[config.mk]
export PLATFORM = asap7
export DESIGN_NAME = mem_stage_ctrl
export DESIGN_NICKNAME = d
export VERILOG_FILES = /design/src/rtl/mem_stage_pkg.sv /design/src/rtl/mem_lane_align.sv /design/src/rtl/mem_stage_ctrl.sv
export SDC_FILE = /design/constraint.sdc
export NUM_CORES = 1
export LEC_CHECK = 0
export ABC_AREA = 1
export BUFFER_PORTS_ARGS = -buffer_cell BUFx4_ASAP7_75t_R
export CORE_MARGIN = 1.5
export CORE_UTILIZATION = 49
export CORNER = TC
export DETAILED_ROUTE_END_ITERATION = 10
export HOLD_SLACK_MARGIN = 6.0
export PLACE_DENSITY = 0.8
export REMOVE_ABC_BUFFERS = 1
export SLEW_MARGIN = 20
export SYNTH_ARGS = -nofsm -noshare
export SYNTH_HDL_FRONTEND = slang
export SYNTH_SLANG_ARGS = --single-unit
[constraint.sdc]
# times in ps, capacitances in fF
create_clock -name clk -period 240 [get_ports clk]
set_input_delay 12 -clock clk [delete_from_list [all_inputs] [get_ports clk]]
set_output_delay 12 -clock clk [all_outputs]
set_load 3 [all_outputs]
[src/rtl/mem_stage_pkg.sv]
// Shared encodings for the memory-access stage: FSM states, mem_size codes, default watchdog.
package mem_stage_pkg;

    typedef enum logic [1:0] {
        StIdle = 2'd0,
        StReq  = 2'd1,
        StDone = 2'd2
    } state_t;

    localparam logic [1:0] SZ_BYTE = 2'b00;
    localparam logic [1:0] SZ_HALF = 2'b01;
    localparam logic [1:0] SZ_WORD = 2'b10;
    localparam logic [1:0] SZ_ILL  = 2'b11;

    localparam int unsigned DEF_TIMEOUT = 16;

endpackage

[src/rtl/mem_lane_align.sv]
// Little-endian lane steering: byte enables and replicated store data on the way out,
// lane select plus sign/zero extension of the read word on the way back.
module mem_lane_align
    import mem_stage_pkg::*;
#(
    parameter int DW = 32
) (
    input  logic [1:0]    addr_lo,
    input  logic [1:0]    size,
    input  logic [DW-1:0] wdata,
    output logic [3:0]    be,
    output logic [DW-1:0] lane_wdata,
    input  logic [1:0]    rd_addr_lo,
    input  logic [1:0]    rd_size,
    input  logic          load_unsigned,
    input  logic [DW-1:0] rdata,
    output logic [DW-1:0] load_data
);

    logic [DW-1:0] shifted;
    logic          sign_b;
    logic          sign_h;

    always_comb begin
        be         = 4'b0000;
        lane_wdata = wdata;
        case (size)
            SZ_BYTE: begin
                be         = 4'b0001 << addr_lo;
                lane_wdata = {4{wdata[7:0]}};
            end
            SZ_HALF: begin
                be         = 4'b0011 << {addr_lo[1], 1'b0};
                lane_wdata = {2{wdata[15:0]}};
            end
            SZ_WORD: be = 4'b1111;
            default: be = 4'b0000;
        endcase
    end

    // Bring the addressed lane down to bit 0 before extending.
    assign shifted = rdata >> {rd_addr_lo, 3'b000};
    assign sign_b  = ~load_unsigned & shifted[7];
    assign sign_h  = ~load_unsigned & shifted[15];

    always_comb begin
        load_data = rdata;
        case (rd_size)
            SZ_BYTE: load_data = {{(DW-8){sign_b}}, shifted[7:0]};
            SZ_HALF: load_data = {{(DW-16){sign_h}}, shifted[15:0]};
            default: load_data = rdata;
        endcase
    end

endmodule

[src/rtl/mem_stage_ctrl.sv]
// Memory-access stage: req/ack data-bus transaction with datapath stall and error pulse.
// Optional bus-ack watchdog enabled by defining MEM_TIMEOUT_EN.
module mem_stage_ctrl
    import mem_stage_pkg::*;
#(
    parameter int AW      = 32,
    parameter int DW      = 32,
    parameter int TIMEOUT = DEF_TIMEOUT
) (
    input  logic          clk,
    input  logic          rst,
    input  logic [AW-1:0] ALU_out,
    input  logic [DW-1:0] Data_out,
    input  logic          mem_read,
    input  logic          mem_write,
    input  logic [1:0]    mem_size,
    input  logic          load_unsigned,
    output logic [DW-1:0] Data_in,
    output logic          stall,
    output logic          mem_err,
    output logic          bus_req,
    output logic          bus_we,
    output logic [AW-1:0] bus_addr,
    output logic [3:0]    bus_be,
    output logic [DW-1:0] bus_wdata,
    input  logic          bus_ack,
    input  logic [DW-1:0] bus_rdata
);

    state_t        state;
    logic          access;
    logic          illegal;
    logic          start;
    logic [3:0]    be;
    logic [DW-1:0] lane_wdata;
    logic [DW-1:0] load_data;
    logic [1:0]    rd_addr_lo;
    logic [1:0]    rd_size;
    logic          rd_unsigned;

    assign access  = mem_read | mem_write;
    assign illegal = (mem_size == SZ_ILL) | (mem_read & mem_write)
                   | ((mem_size == SZ_HALF) & ALU_out[0])
                   | ((mem_size == SZ_WORD) & (ALU_out[1:0] != 2'b00));
    assign start   = (state == StIdle) & access & ~illegal;
    assign stall   = rst & (start | (state == StReq));

    mem_lane_align #(
        .DW(DW)
    ) u_align (
        .addr_lo      (ALU_out[1:0]),
        .size         (mem_size),
        .wdata        (Data_out),
        .be           (be),
        .lane_wdata   (lane_wdata),
        .rd_addr_lo   (rd_addr_lo),
        .rd_size      (rd_size),
        .load_unsigned(rd_unsigned),
        .rdata        (bus_rdata),
        .load_data    (load_data)
    );

`ifdef MEM_TIMEOUT_EN
    localparam int CNT_W = $clog2(TIMEOUT + 1);
    logic [CNT_W-1:0] cnt;
`else
    logic unused_timeout;
    assign unused_timeout = ^TIMEOUT;
`endif

    always_ff @(posedge clk or negedge rst) begin
        if (!rst) begin
            state       <= StIdle;
            Data_in     <= '0;
            mem_err     <= 1'b0;
            bus_req     <= 1'b0;
            bus_we      <= 1'b0;
            bus_addr    <= '0;
            bus_be      <= 4'b0000;
            bus_wdata   <= '0;
            rd_addr_lo  <= 2'b00;
            rd_size     <= SZ_BYTE;
            rd_unsigned <= 1'b0;
`ifdef MEM_TIMEOUT_EN
            cnt         <= '0;
`endif
        end else begin
            mem_err <= 1'b0;
            case (state)
                StIdle: begin
                    if (access && illegal) begin
                        mem_err <= 1'b1;
                    end else if (access) begin
                        bus_req     <= 1'b1;
                        bus_we      <= mem_write;
                        bus_addr    <= {ALU_out[AW-1:2], 2'b00};
                        bus_be      <= be;
                        bus_wdata   <= lane_wdata;
                        rd_addr_lo  <= ALU_out[1:0];
                        rd_size     <= mem_size;
                        rd_unsigned <= load_unsigned;
                        state       <= StReq;
`ifdef MEM_TIMEOUT_EN
                        cnt         <= '0;
`endif
                    end
                end
                StReq: begin
                    if (bus_ack) begin
                        bus_req <= 1'b0;
                        if (!bus_we) begin
                            Data_in <= load_data;
                        end
                        state <= StDone;
                    end
`ifdef MEM_TIMEOUT_EN
                    else if (cnt == CNT_W'(TIMEOUT - 1)) begin
                        bus_req <= 1'b0;
                        mem_err <= 1'b1;
                        state   <= StDone;
                    end else begin
                        cnt <= cnt + 1'b1;
                    end
`endif
                end
                StDone:  state <= StIdle;
                default: state <= StIdle;
            endcase
        end
    end

endmodule

; After elaboration in Yosys (flattened, before gate mapping)
; Index checks and enable logic that the tools add are counted.
[word_totals]
reg_bits = 108
input_bits = 104
out_inout_bits = 104
word_cells = 62
[op_classes]
n_eq_ne = 8
shift = 3
mux = 13
bitwise = 17
reduce_logical = 10
[ops]
columns = operator, count
row1 = case mux 32 bit (2 select lines), 2
row2 = right shift 32 x 5 -> 16 bit, 1
row3 = case mux 4 bit (3 select lines), 1
row4 = AND reduction 3 bit, 3
row5 = bitwise AND 1 bit, 8
row6 = == test 2 x 1 -> 1 bit (second input constant), 3
row7 = logical NOT 2 bit, 3
row8 = 2-to-1 mux 2 bit, 3
row9 = inequality test 2 bit (second input constant), 3
row10 = 2-to-1 mux 1 bit, 5
row11 = bitwise OR 1 bit, 5
row12 = == test 2 bit (second input constant), 2
row13 = NOT 1 bit, 4
row14 = case mux 2 bit (2 select lines), 1
row15 = AND reduction 4 bit, 1
row16 = nonzero test 2 bit, 2
row17 = << shifter 1 x 2 -> 4 bit (first input constant), 1
row18 = << shifter 2 x 2 -> 4 bit (first input constant), 1
row19 = case mux 1 bit (2 select lines), 1
row20 = logical AND 1 bit, 1

; Logic depth before layout (Yosys ltp)
; Gate-level depths: netlist of the first run.
[logic_depth]
ltp_word = 8
mapped_depth = 9
ltp_nobuf = 7

; Hierarchy
; Synthesis of the first run repeated with hierarchy kept, for this count alone.
[hier_totals]
cells_unflattened = 787
area_unflattened_um2 = 122.909
[modules_own_cells]
columns = mod, instances, cells_per_inst, area_each_um2, seq_area_each_um2
row1 = mem_stage_ctrl, 1, 560, 96.447, 40.941
row2 = mem_lane_align, 1, 227, 26.463, 0.000

; Worst setup path before layout of the first run
; OpenSTA, ideal clock, no wires.
[synth_timing]
kind = reg2reg
from = register rd_size[1]
to = register Data_in[22]
setup_time_ps = 24.1
arrival_ps = 233.3
slack_ps = -17.4
path_stages_with_launch = 9
n_path_buf = 2
synth_period_minus_slack_ps = 257.4
cell_sequence = DFFASRHQNx1 BUFx6f INVx4 NOR2x2 OAI21x1 NOR3x1 NOR2x2 BUFx6f AOI21x1
[synth_via]
elab_chain_cells = 2
word_cells_on_any_way = 3
cone_classes = eq/ne (1) / mux (1) / reduce/logical (1)
[synth_lines]
columns = item, line
row1 = "start, declared", mem_stage_ctrl.sv:38  ; logic [1:0] rd_size;
row2 = "start signal, assigned", mem_stage_ctrl.sv:100  ; rd_size <= mem_size;
row3 = == test 2 x 1 -> 1 bit or logical NOT 2 bit (tied branches), mem_lane_align.sv:48  ; case (rd_size)
row4 = case mux 32 bit (2 select lines) *, mem_lane_align.sv:48
row5 = "end signal, assigned", mem_stage_ctrl.sv:112  ; Data_in <= load_data;
row6 = "end, declared", mem_stage_ctrl.sv:18  ; output logic [DW-1:0] Data_in,
; Mark *: on every way between the ends. The rest lies on a longest branch, timed or not.
; A chain may end at the register's enable or synchronous reset.

; Worst setup path in the final report of the first run
[layout_timing]
from = register state[0]
to = output stall
[layout_via]
elab_chain_cells = 5
word_cells_on_any_way = 6
cone_classes = eq/ne (1) / bitwise (4) / reduce/logical (1)
[layout_lines]
columns = item, line
row1 = "start, declared", mem_stage_ctrl.sv:30  ; state_t state;
row2 = "start signal, assigned", mem_stage_ctrl.sv:73  ; state <= StIdle;
row3 = "start signal, assigned", mem_stage_ctrl.sv:102  ; state <= StReq;
row4 = "start signal, assigned", mem_stage_ctrl.sv:114  ; state <= StDone;
row5 = logical NOT 2 bit, mem_stage_ctrl.sv:45  ; assign start = (state == StIdle) & access & ~illegal;
row6 = bitwise AND 1 bit (2 in series), mem_stage_ctrl.sv:45
row7 = bitwise OR 1 bit *, mem_stage_ctrl.sv:46  ; assign stall = rst & (start | (state == StReq));
row8 = bitwise AND 1 bit *, mem_stage_ctrl.sv:46
row9 = "end, declared", mem_stage_ctrl.sv:19  ; output logic stall,
; Marked as above.

==> run metrics, run 1 <==
#FFs+latches synth=108; CTS Root Buffer Type=BUFx4; Die ar.=279.9 µm²; GR Util All Layers=11.69%; arrival time worst endpoint=270 ps; DRT iter0 DRCs=171; pre-CTS WS=-2.324 ps; Worst Path Max Fanout=2; final setup fails=96; Die Width=16.73 µm; switching power=1.357 mW; register area=40.94 µm²; Initial Utilization=49.88%; Final Hold Viols=0; Worst R2R Start=state[0]$_DFFE_PN0P_; CP startpoint kind=register; Yosys warning count=1; routability congestion estimate=0.5615; Setup crit end kind=output port; Slew Limit Headroom=57.19%; failing checks=setup timing; Int Pwr=1.923 mW; diode count=0; Post-DRT Antenna Nets=0; vias in the first global route=8,293; Die Y=16.73 µm; io pins=208; fin. max-slew vios=0; share of cells above drive strength 1=52.68%; worst hold margin=7.522 ps; total gr overflow=0; unrepaired setup endpoints after global routing=yes; Area growth syn-to-layout=62.23%; maxcap violations=0; via/cell ratio=6.467; DR DRC count=0; top cell type's share of synthesized area=44.33%; Peak supply drop=10,360 µV; Max Fclk=3.541 GHz; HP Class=input port to register; CTS Buf Count=9; Filler cells=641; area occupied by multi-input gates=43.42 µm²; dpl hpwl=1664 µm; status=finished with violations; Post-Syn Area per Cell=0.1308 µm²; largest net degree at the start of global routing=70; Bufs on Longest Clock Path=2; post-synthesis cell count=706; critical path class=register to output port; Reg2Reg Setup Slack=-40 ps; IO buf count=205; Synth cell types=26; htree depth=3; WL final=3100 µm; Clock Latency Late Sink=71 ps; crit path launch=state[0]$_DFFE_PN0P_; synth top area cells=DFFASRHQNx1 (44%), NAND2x1 (10%), OA21x2 (9.6%); Worst Setup EP=stall; clock sinks=108; core area=185.2 µm²; drt first pass iters=4; Synth Cell Area=92.36 µm²; area post-placement=122.0 µm²; Clk pwr share=9.9%; Nets=1,407; PnR worst setup slack=-42.37 ps; Core Rows=50; PwrDens=21,900 nW/µm²; Crit path required time=228 ps; DR vias=9,106; Sw Ratio=41.37%; minimum clock period=282.4 ps; Clock transition at path regs=34 ps; Comb pwr share=58.6%; RR Endpoint=Data_in[3]$_DFFE_PN0P_; register area share after synthesis=44.33%; CTS tree=built; fin area=149.8 µm²; first-pass GRT wire length=4257 µm; Worst Reg-to-Reg Cells=8; Final Skew=6.669 ps; Slew @ Worst Pin=137.0 ps; post-synthesis cell type with the largest combined area=DFFASRHQNx1; Lkg Pwr=124.4 nW; Final period util=117.7%; Seq pwr share=31.6%; wire length per cell=2.202 µm
-- worst max-delay path: stages (launching register included) --
cell	delay [ps]
DFFASRHQNx1	71
NAND2x1	24
AOI21x1	18
NAND2x1	17
BUFx3	22
BUFx6f	16
AOI21x1	11
BUFx6f	20
-- final cells by class --
cell class,instances,area share (%)
tap,100,1.946
tie,110,3.211
sequential,108,27.32
inverter,149,4.427
timing repair buffer,520,32.84
clock inverter,5,0.4087
clock buffer,11,0.8660
multi-input combinational,405,28.98
-- power by group through the flow --
| stage | combinational (mW) | sequential [mW] | clock (mW) |
|---|---|---|---|
| 2_1_floorplan | 1.04 | 1.05 | 0 |
| 3_3_place_gp | 1.68 | 1.01 | 0 |
| 3_5_place_dp | 1.70 | 1.01 | 0 |
| 4_1_cts | 1.79 | 0.995 | 0.317 |
| 5_1_grt | 1.99 | 1.04 | 0.335 |
| 6_report | 1.92 | 1.04 | 0.324 |
-- metrics by stage --
stage / std cells / TNS, ps / total power [mW] / utilization, %
floorplan: 772 / -45904 / 2.097 / -
global placement: 1122 / 0 / 2.694 / 65.91
detailed placement: 1122 / -4.598 / 2.706 / 65.91
CTS: 1374 / -84.61 / 3.101 / 76.84
global route: 1408 / -2243 / 3.374 / 80.92
finish: 1408 / -1540 / 3.281 / 80.92
-- cell usage after synthesis (all sizes together) --
library cell and count:
NOR3 2, TIEHI 1, OAI22 7, AOI21 56, BUF 42, NAND2 106, TIELO 1, OAI21 47
OR3 9, AOI22 2, NAND3 1, AND3 15, NOR2 38, AO21 24, INV 149, OR2 1
OA21 87, AND2 10, DFFASRHQN 108
-- placed cells by master, fill, tap and decap left out, types with 5 or more instances in the layout --
master / Yosys / final
OAI22x1: 7 / 7
NOR2x2: 5 / 5
BUFx6f: 9 / 13
NAND2x2: 0 / 46
AOI21x1: 56 / 56
BUFx3: 9 / 35
NAND2x1: 106 / 60
BUFx2: 21 / 243
BUFx4: 0 / 213
INVx1: 145 / 145
OA21x2: 87 / 87
DFFASRHQNx1: 108 / 108
NOR2x1: 33 / 33
AND2x2: 10 / 10
TIEHIx1: 1 / 108
OR3x1: 9 / 9
AO21x1: 24 / 24
BUFx4f: 3 / 6
AND3x1: 15 / 15
BUFx12f: 0 / 15
OAI21x1: 47 / 47
-- state kept, by name (all words and copies together), names as in the netlist --
register,flops
bus_addr,30
rd_size,2
bus_we,1
state,2
rd_addr_lo,2
bus_req,1
rd_unsigned,1
mem_err,1
bus_be,4
bus_wdata,32
Data_in,32
-- cell families after synthesis --
group,after synthesis,share of synthesized area (%)
AO/OA/AOI/OAI,223,26.31
buffers and inverters,191,11.48
flip-flops,108,44.33
AND/OR/NAND/NOR,182,17.79
other,2,0.09471
-- how the worst min path moves through the flow --
stage | endpoint | start | depth (start not counted)
floorplan | Data_in[0]$_DFFE_PN0P_ | rst | 0
global placement | bus_addr[4]$_DFFE_PN0P_ | ALU_out[4] | 2
detailed placement | bus_addr[28]$_DFFE_PN0P_ | ALU_out[28] | 2
CTS | Data_in[16]$_DFFE_PN0P_ | bus_rdata[16] | 5
global route | Data_in[20]$_DFFE_PN0P_ | bus_rdata[20] | 5
finish | Data_in[4]$_DFFE_PN0P_ | bus_rdata[20] | 6
-- repair_timing --
action,CTS,global route
endpoints found under the setup margin,20,98
pin swaps,4,2
gates resized for setup,22,76
gates cloned,2,9
hold endpoints to repair,157,20
hold buffers,230,13
setup buffers,4,11
-- routing by layer --
metal  share of wire (%)  GRT usage, %  routed length [µm]
M5                   3.4         2.705                 106
M2                    30         23.92                 935
M6                     0             0                   0
M3                    51         24.82                1588
M4                    15         5.442                 469
M7                     0             0                   0
Note: power is estimated with default switching activity, not from simulation.
==> run 2, diff against run 1 <==
PLACE_DENSITY = 0.79   (was 0.8)
==> run 2 against run 1 <==
Net effect:
- the flow still finishes with violations (setup timing)
- largest cell class unchanged
- final area decreased by 3.9%
- count of clock-buffer cells in the layout unchanged
- critical endpoint unchanged
- global-route usage decreased by 0.41 points
- cell count decreased by 1.9%
- clock power decreased by 7.1%
- via count decreased by 6.9%
- highest routed layer unchanged
- maximum frequency increased by 4.8%
- critical path depth decreased by 1
- utilization decreased by 3.1 points
- critical path type unchanged
- setup slack improved by 13 ps
==> run metrics, run 2 (synthesis gave the netlist of run 1 again) <==
Max stage delay on crit path=70 ps (about the same); Post-DRT Antenna Nets=0 (unchanged); failing checks=setup timing; Lkg Pwr=115.2 nW (-7.4%); Core Rows=50 (unchanged); dpl hpwl=1641 µm (-1.4%); total gr overflow=0 (unchanged); final setup fails=88 (-8.3%); Slew Limit Headroom=68.65% (+11 points); HP Class=input port to register; DR vias=8,477 (-6.9%); Clock transition at path regs=33 ps (about the same); diode count=0 (unchanged); Peak supply drop=7359 µV (-29%); Final Hold Viols=0 (unchanged); first-pass GRT wire length=4135 µm (-2.9%); Area growth syn-to-layout=55.96%; Worst Path Max Fanout=2 (unchanged); Filler cells=757 (+18%); Die Y=16.73 µm (unchanged); fin util=77.80% (-3.1 points); Nets=1,380 (-1.9%); fin. max-slew vios=0 (unchanged); CTS tree=built; PnR worst setup slack=-29.48 ps (+12.89 ps); core area=185.2 µm² (unchanged); htree depth=3 (unchanged); CP startpoint kind=register; Die ar.=279.9 µm² (unchanged); CTS Buf Count=9 (unchanged); Sw Ratio=40.44% (-0.94 points); Int Pwr=1.862 mW (-3.2%); Crit-path slowest cell=DFFASRHQNx1; maxcap violations=0 (unchanged); most common cell after layout, fill and taps aside=BUFx2; largest net degree at the start of global routing=109 (+56%); clock sinks=108 (unchanged); Setup crit end kind=output port; Max Fclk=3.711 GHz (+4.8%); vias in the first global route=8,144 (-1.8%); routability congestion estimate=0.5687 (+1.3%); Comb pwr share=58.4% (-0.2 points); cell breakdown of the critical path=NAND2x1 -> AOI21x1 -> NAND2x2 -> BUFx16f -> AOI21x1 -> BUFx6f; wire length per cell=1.920 µm (-13%); GR Util All Layers=11.28% (-0.41 points); critical path class=register to output port; placed insts=1,117 (-0.45%); pre-CTS WS=-8.989 ps (-6.664 ps); Clk pwr share=9.6% (-0.3 points); final non-filler cell total=1,381 (-1.9%); DR DRC count=0 (unchanged); unrepaired setup endpoints after global routing=yes; share of cells above drive strength 1=48.48% (-4.2 points); Final period util=112.3% (-5.4 points); status=finished with violations; WL final=2651 µm (-14%); Final Skew=5.366 ps (-1.304 ps); Clock Latency Late Sink=69 ps (-2 ps); drt first pass iters=4 (unchanged); Bufs on Longest Clock Path=2 (unchanged); Largest regs=Data_in (32), bus_wdata (32), bus_addr (30); Slew @ Worst Pin=100.3 ps (-36.66 ps); PwrDens=21,700 nW/µm² (-0.87%); Die Width=16.73 µm (unchanged); minimum clock period=269.5 ps (-12.89 ps); Seq pwr share=32.0% (+0.4 points); IO buf count=205 (unchanged); switching power=1.264 mW (-6.9%); most used cell along the critical path=AOI21x1; arrival time worst endpoint=257 ps (-13 ps); commonest cells after routing, fill and taps aside=BUFx2 (238), BUFx4 (213), INVx1 (145); via/cell ratio=6.138 (-5.1%); io pins=208 (unchanged); DRT iter0 DRCs=149 (-13%); CTS Root Buffer Type=BUFx4; worst hold margin=8.070 ps (+0.5478 ps); Initial Utilization=49.88% (unchanged); Crit path required time=228 ps (about the same)
-- run 2: power by group through the flow --
stage | clock, mW | combinational, mW | sequential, mW
6_report | 0.301 | 1.83 | 0.999
2_1_floorplan | 0 | 1.04 | 1.05
3_5_place_dp | 0 | 1.69 | 1.01
4_1_cts | 0.300 | 1.80 | 0.995
5_1_grt | 0.314 | 1.90 | 1.01
3_3_place_gp | 0 | 1.68 | 1.01
-- run 2: final cells by class --
cell class,count,area [µm²],area share [%]
tie cells,110,4.811,3.340
clock inverters,5,0.7436,0.5162
clock buffers,11,1.196,0.8300
well taps,100,2.916,2.024
repair buffers,493,45.80,31.79
inverters,149,6.619,4.595
flip-flops and latches,108,40.94,28.42
multi-input cells,405,41.03,28.48
-- run 2: critical path, delay by kind of cell, from the launching register on --
kind	cells	cell delay, ps
flip-flops	1	70
AND/OR/NAND/NOR	2	45
buffers and inverters	2	42
AO/OA/AOI/OAI	2	30
-- run 2: repair_timing --
action | in CTS | in global routing
setup buffers | 5 | 1
pin swaps | 3 | 0
gates cloned | 3 | 1
resized for setup | 17 | 13
hold buffers | 229 | 8
endpoints found under the hold margin | 216 | 37
endpoints found under the setup margin | 83 | 103
-- run 2: final timing paths --
kind | from | endpoint | slack [ps] | depth (start not counted)
min | bus_rdata[22] | Data_in[22]$_DFFE_PN0P_ | 8 | 5
max reg2reg | state[0]$_DFFE_PN0P_ | bus_addr[22]$_DFFE_PN0P_ | -29 | 8
min reg2reg | Data_in[2]$_DFFE_PN0P_ | Data_in[2]$_DFFE_PN0P_ | 57 | 1
max in group asynchronous | rst | Data_in[20]$_DFFE_PN0P_ | 113 | 6
max | state[0]$_DFFE_PN0P_ | stall | -29 | 6
min in group asynchronous | rst | Data_in[31]$_DFFE_PN0P_ | 12 | 5
-- run 2: per-stage QoR --
stage          cell area (µm²)  total power, mW  TNS [ps]
2_1_floorplan            93.11            2.097    -45904
3_3_place_gp             121.7            2.696    -68.53
3_5_place_dp             121.7            2.709    -254.0
4_1_cts                  142.1            3.091    -889.7
5_1_grt                  144.1            3.230     -2020
6_report                 144.1            3.127     -1205
-- run 2: layer usage --
metal  global-route usage [%]  wire length [µm]
M7                          0                 0
M6                          0                 0
M5                      3.106               110
M4                      5.276               368
M3                      23.49              1333
M2                      23.17               838
==> run 3, diff against run 2 <==
HOLD_SLACK_MARGIN = 10.0   (was 6.0)
PLACE_DENSITY = 0.78   (was 0.79)
==> run 3 against run 2 <==
Net effect:
- the run still ends with setup timing unresolved
- power about the same
- die area did not move
- clock skew fell by 0.063 ps
- count of clock-buffer cells in the layout did not move
- hold slack gained 3.5 ps
- flip-flop and latch count unchanged
- utilization grew 1.2 points
- first-iteration DRC count rose by 34%
- sequential share of layout area shrank 0.45 points
- critical path depth is 2 higher
- maximum frequency up 0.46%
- global-route usage is 0.11 points lower
- critical endpoint is now bus_addr[2]$_DFFE_PN0P_
- largest cell class unchanged
==> run metrics, run 3 (synthesis gave the netlist of run 1 again) <==
placed insts=1,127 (+0.90%); drt first pass iters=4 (unchanged); wl on M2=842 µm (+0.48%); vias in the first global route=8,200 (+0.69%); DR DRC count=0 (unchanged); switching power=1.259 mW (-0.42%); Setup crit end kind=register; Die ar.=279.9 µm² (unchanged); Lkg Pwr=119.7 nW (+3.9%); final non-filler cell total=1,413 (+2.3%); Nets=1,412 (+2.3%); WL final=2643 µm (-0.30%); area occupied by multi-input gates=41.03 µm² (unchanged); Final Skew=5.302 ps (-0.06340 ps); Clk pwr share=9.5% (about the same); Clock Latency Late Sink=69 ps (about the same); wire length per cell=1.870 µm (-2.6%); PwrDens=21,370 nW/µm² (-1.6%); failing checks=setup timing; first-pass GRT wire length=4110 µm (-0.60%); Crit-path slowest cell=DFFASRHQNx1; Post-DRT Antenna Nets=0 (unchanged); Worst R2R Start=state[0]$_DFFE_PN0P_; cell breakdown of the critical path=NAND2x1 -> AOI21x1 -> NAND2x2 -> BUFx3 -> BUFx12f -> BUFx6f -> NAND2x1 -> OA21x2; PnR worst setup slack=-28.26 ps (+1.225 ps); Pwr Total=3.127 mW (about the same); Clock transition at path regs=33 ps (about the same); Slew @ Worst Pin=111.0 ps (+10.64 ps); Bufs on Longest Clock Path=2 (unchanged); fin. max-slew vios=0 (unchanged); Slew Limit Headroom=65.32% (-3.3 points); critical path class=register to register; area post-placement=122.7 µm² (+0.77%); fin util=79.04% (+1.2 points); CTS Buf Count=9 (unchanged); DRT iter0 DRCs=199 (+34%); Filler cells=762 (+0.66%); status=finished with violations; Area growth syn-to-layout=58.45%; maxcap violations=0 (unchanged); Die Width=16.73 µm (unchanged); CTS tree=built; most used cell along the critical path=NAND2x1; DR vias=8,600 (+1.5%); M4 Wirelength=356 µm (-3.3%); share of cells above drive strength 1=49.66% (+1.2 points); Core Rows=50 (unchanged); most common cell after layout, fill and taps aside=BUFx2; minimum clock period=268.3 ps (-1.225 ps); register area=40.94 µm² (unchanged); GR Util All Layers=11.18% (-0.11 points); IO buf count=205 (unchanged); Int Pwr=1.868 mW (+0.31%); core area=185.2 µm² (unchanged); Worst Path Max Fanout=12 (+10); crit path launch=state[0]$_DFFE_PN0P_; Largest regs=Data_in (32), bus_wdata (32), bus_addr (30); Peak supply drop=6514 µV (-11%); final setup fails=75 (-15%); HP Class=input port to register; DR WL M3=1338 µm (+0.38%); min-delay src=mem_size[0]; Initial Utilization=49.88% (unchanged); pre-CTS WS=-4.100 ps (+4.889 ps); diode count=0 (unchanged); Final period util=111.8% (-0.51 points); fin area=146.4 µm² (+1.6%); dpl hpwl=1677 µm (+2.2%); Max Fclk=3.728 GHz (+0.46%); CTS Root Buffer Type=BUFx4; unrepaired setup endpoints after global routing=yes; Final Hold Viols=0 (unchanged); total gr overflow=0 (unchanged); CP startpoint kind=register; commonest cells after routing, fill and taps aside=BUFx2 (249), BUFx4 (213), INVx1 (144); Comb pwr share=58.6% (+0.2 points); largest net degree at the start of global routing=63 (-42%); clock sinks=108 (unchanged); Seq pwr share=31.9% (about the same); routability congestion estimate=0.5634 (-0.93%); io pins=208 (unchanged); Sw Ratio=40.26% (-0.18 points); arrival time worst endpoint=321 ps (+64 ps); htree depth=3 (unchanged); Die Y=16.73 µm (unchanged); Crit path required time=293 ps (+65 ps); Max stage delay on crit path=70 ps (about the same); via/cell ratio=6.086 (-0.85%)
[run 3: worst max-delay path, delay by kind of cell (launching register included)]
| kind | cells | cell delay, ps |
|---|---|---|
| simple gates | 3 | 48 |
| compound gates | 2 | 47 |
| buf+inv | 3 | 81 |
| flops | 1 | 70 |
[run 3: final timing paths]
kind	endpoint	slack (ps)	cells after the start
min reg2reg	Data_in[1]$_DFFE_PN0P_	56	1
max in group asynchronous	bus_wdata[21]$_DFFE_PN0P_	120	6
min	rd_size[0]$_DFFE_PN0P_	12	4
min in group asynchronous	Data_in[20]$_DFFE_PN0P_	17	5
max reg2reg	bus_addr[2]$_DFFE_PN0P_	-28	8
max	bus_addr[2]$_DFFE_PN0P_	-28	8
[run 3: repair_timing]
| item | in CTS | in global routing |
|---|---|---|
| gates resized for setup | 23 | 16 |
| gates cloned | 4 | 2 |
| setup buffers | 10 | 6 |
| hold buffers | 232 | 16 |
| pin swaps | 9 | 10 |
| endpoints found under the hold margin | 215 | 16 |
| endpoints found under the setup margin | 56 | 100 |
[run 3: cell type report]
| type | count | area share, % |
|---|---|---|
| clock inverters | 5 | 0.4981 |
| clock buffers | 11 | 0.8169 |
| multi-input cells | 405 | 28.03 |
| tie cells | 110 | 3.288 |
| inverters | 149 | 4.563 |
| well taps | 100 | 1.992 |
| repair buffers | 525 | 32.84 |
| flip-flops and latches | 108 | 27.97 |
[run 3: metrics by stage]
step | hold slack [ps] | setup TNS, ps
after floorplan | -9.163 | -45904
final | 11.62 | -1159
after global routing | 9.732 | -1661
after CTS | 4.507 | -920.9
after detailed placement | 20.56 | -31.74
after global placement | 20.97 | -16.44
[run 3: power by group through the flow]
stage          Combinational [mW]  Clock (mW)  Sequential, mW
6_report                     1.83       0.297           0.997
3_5_place_dp                 1.70           0            1.01
5_1_grt                      1.91       0.313            1.01
3_3_place_gp                 1.69           0            1.01
2_1_floorplan                1.04           0            1.05
4_1_cts                      1.81       0.299           0.994
[run 3: per-layer routing]
layer / track usage [%] / vias up / share of wire, %
M1: - / 3281 / -
M2: 23.10 / 4554 / 32
M3: 23.27 / 645 / 51
M4: 5.096 / 120 / 13
M5: 3.077 / 0 / 4.0
M6: 0 / 0 / 0
M7: 0 / - / 0
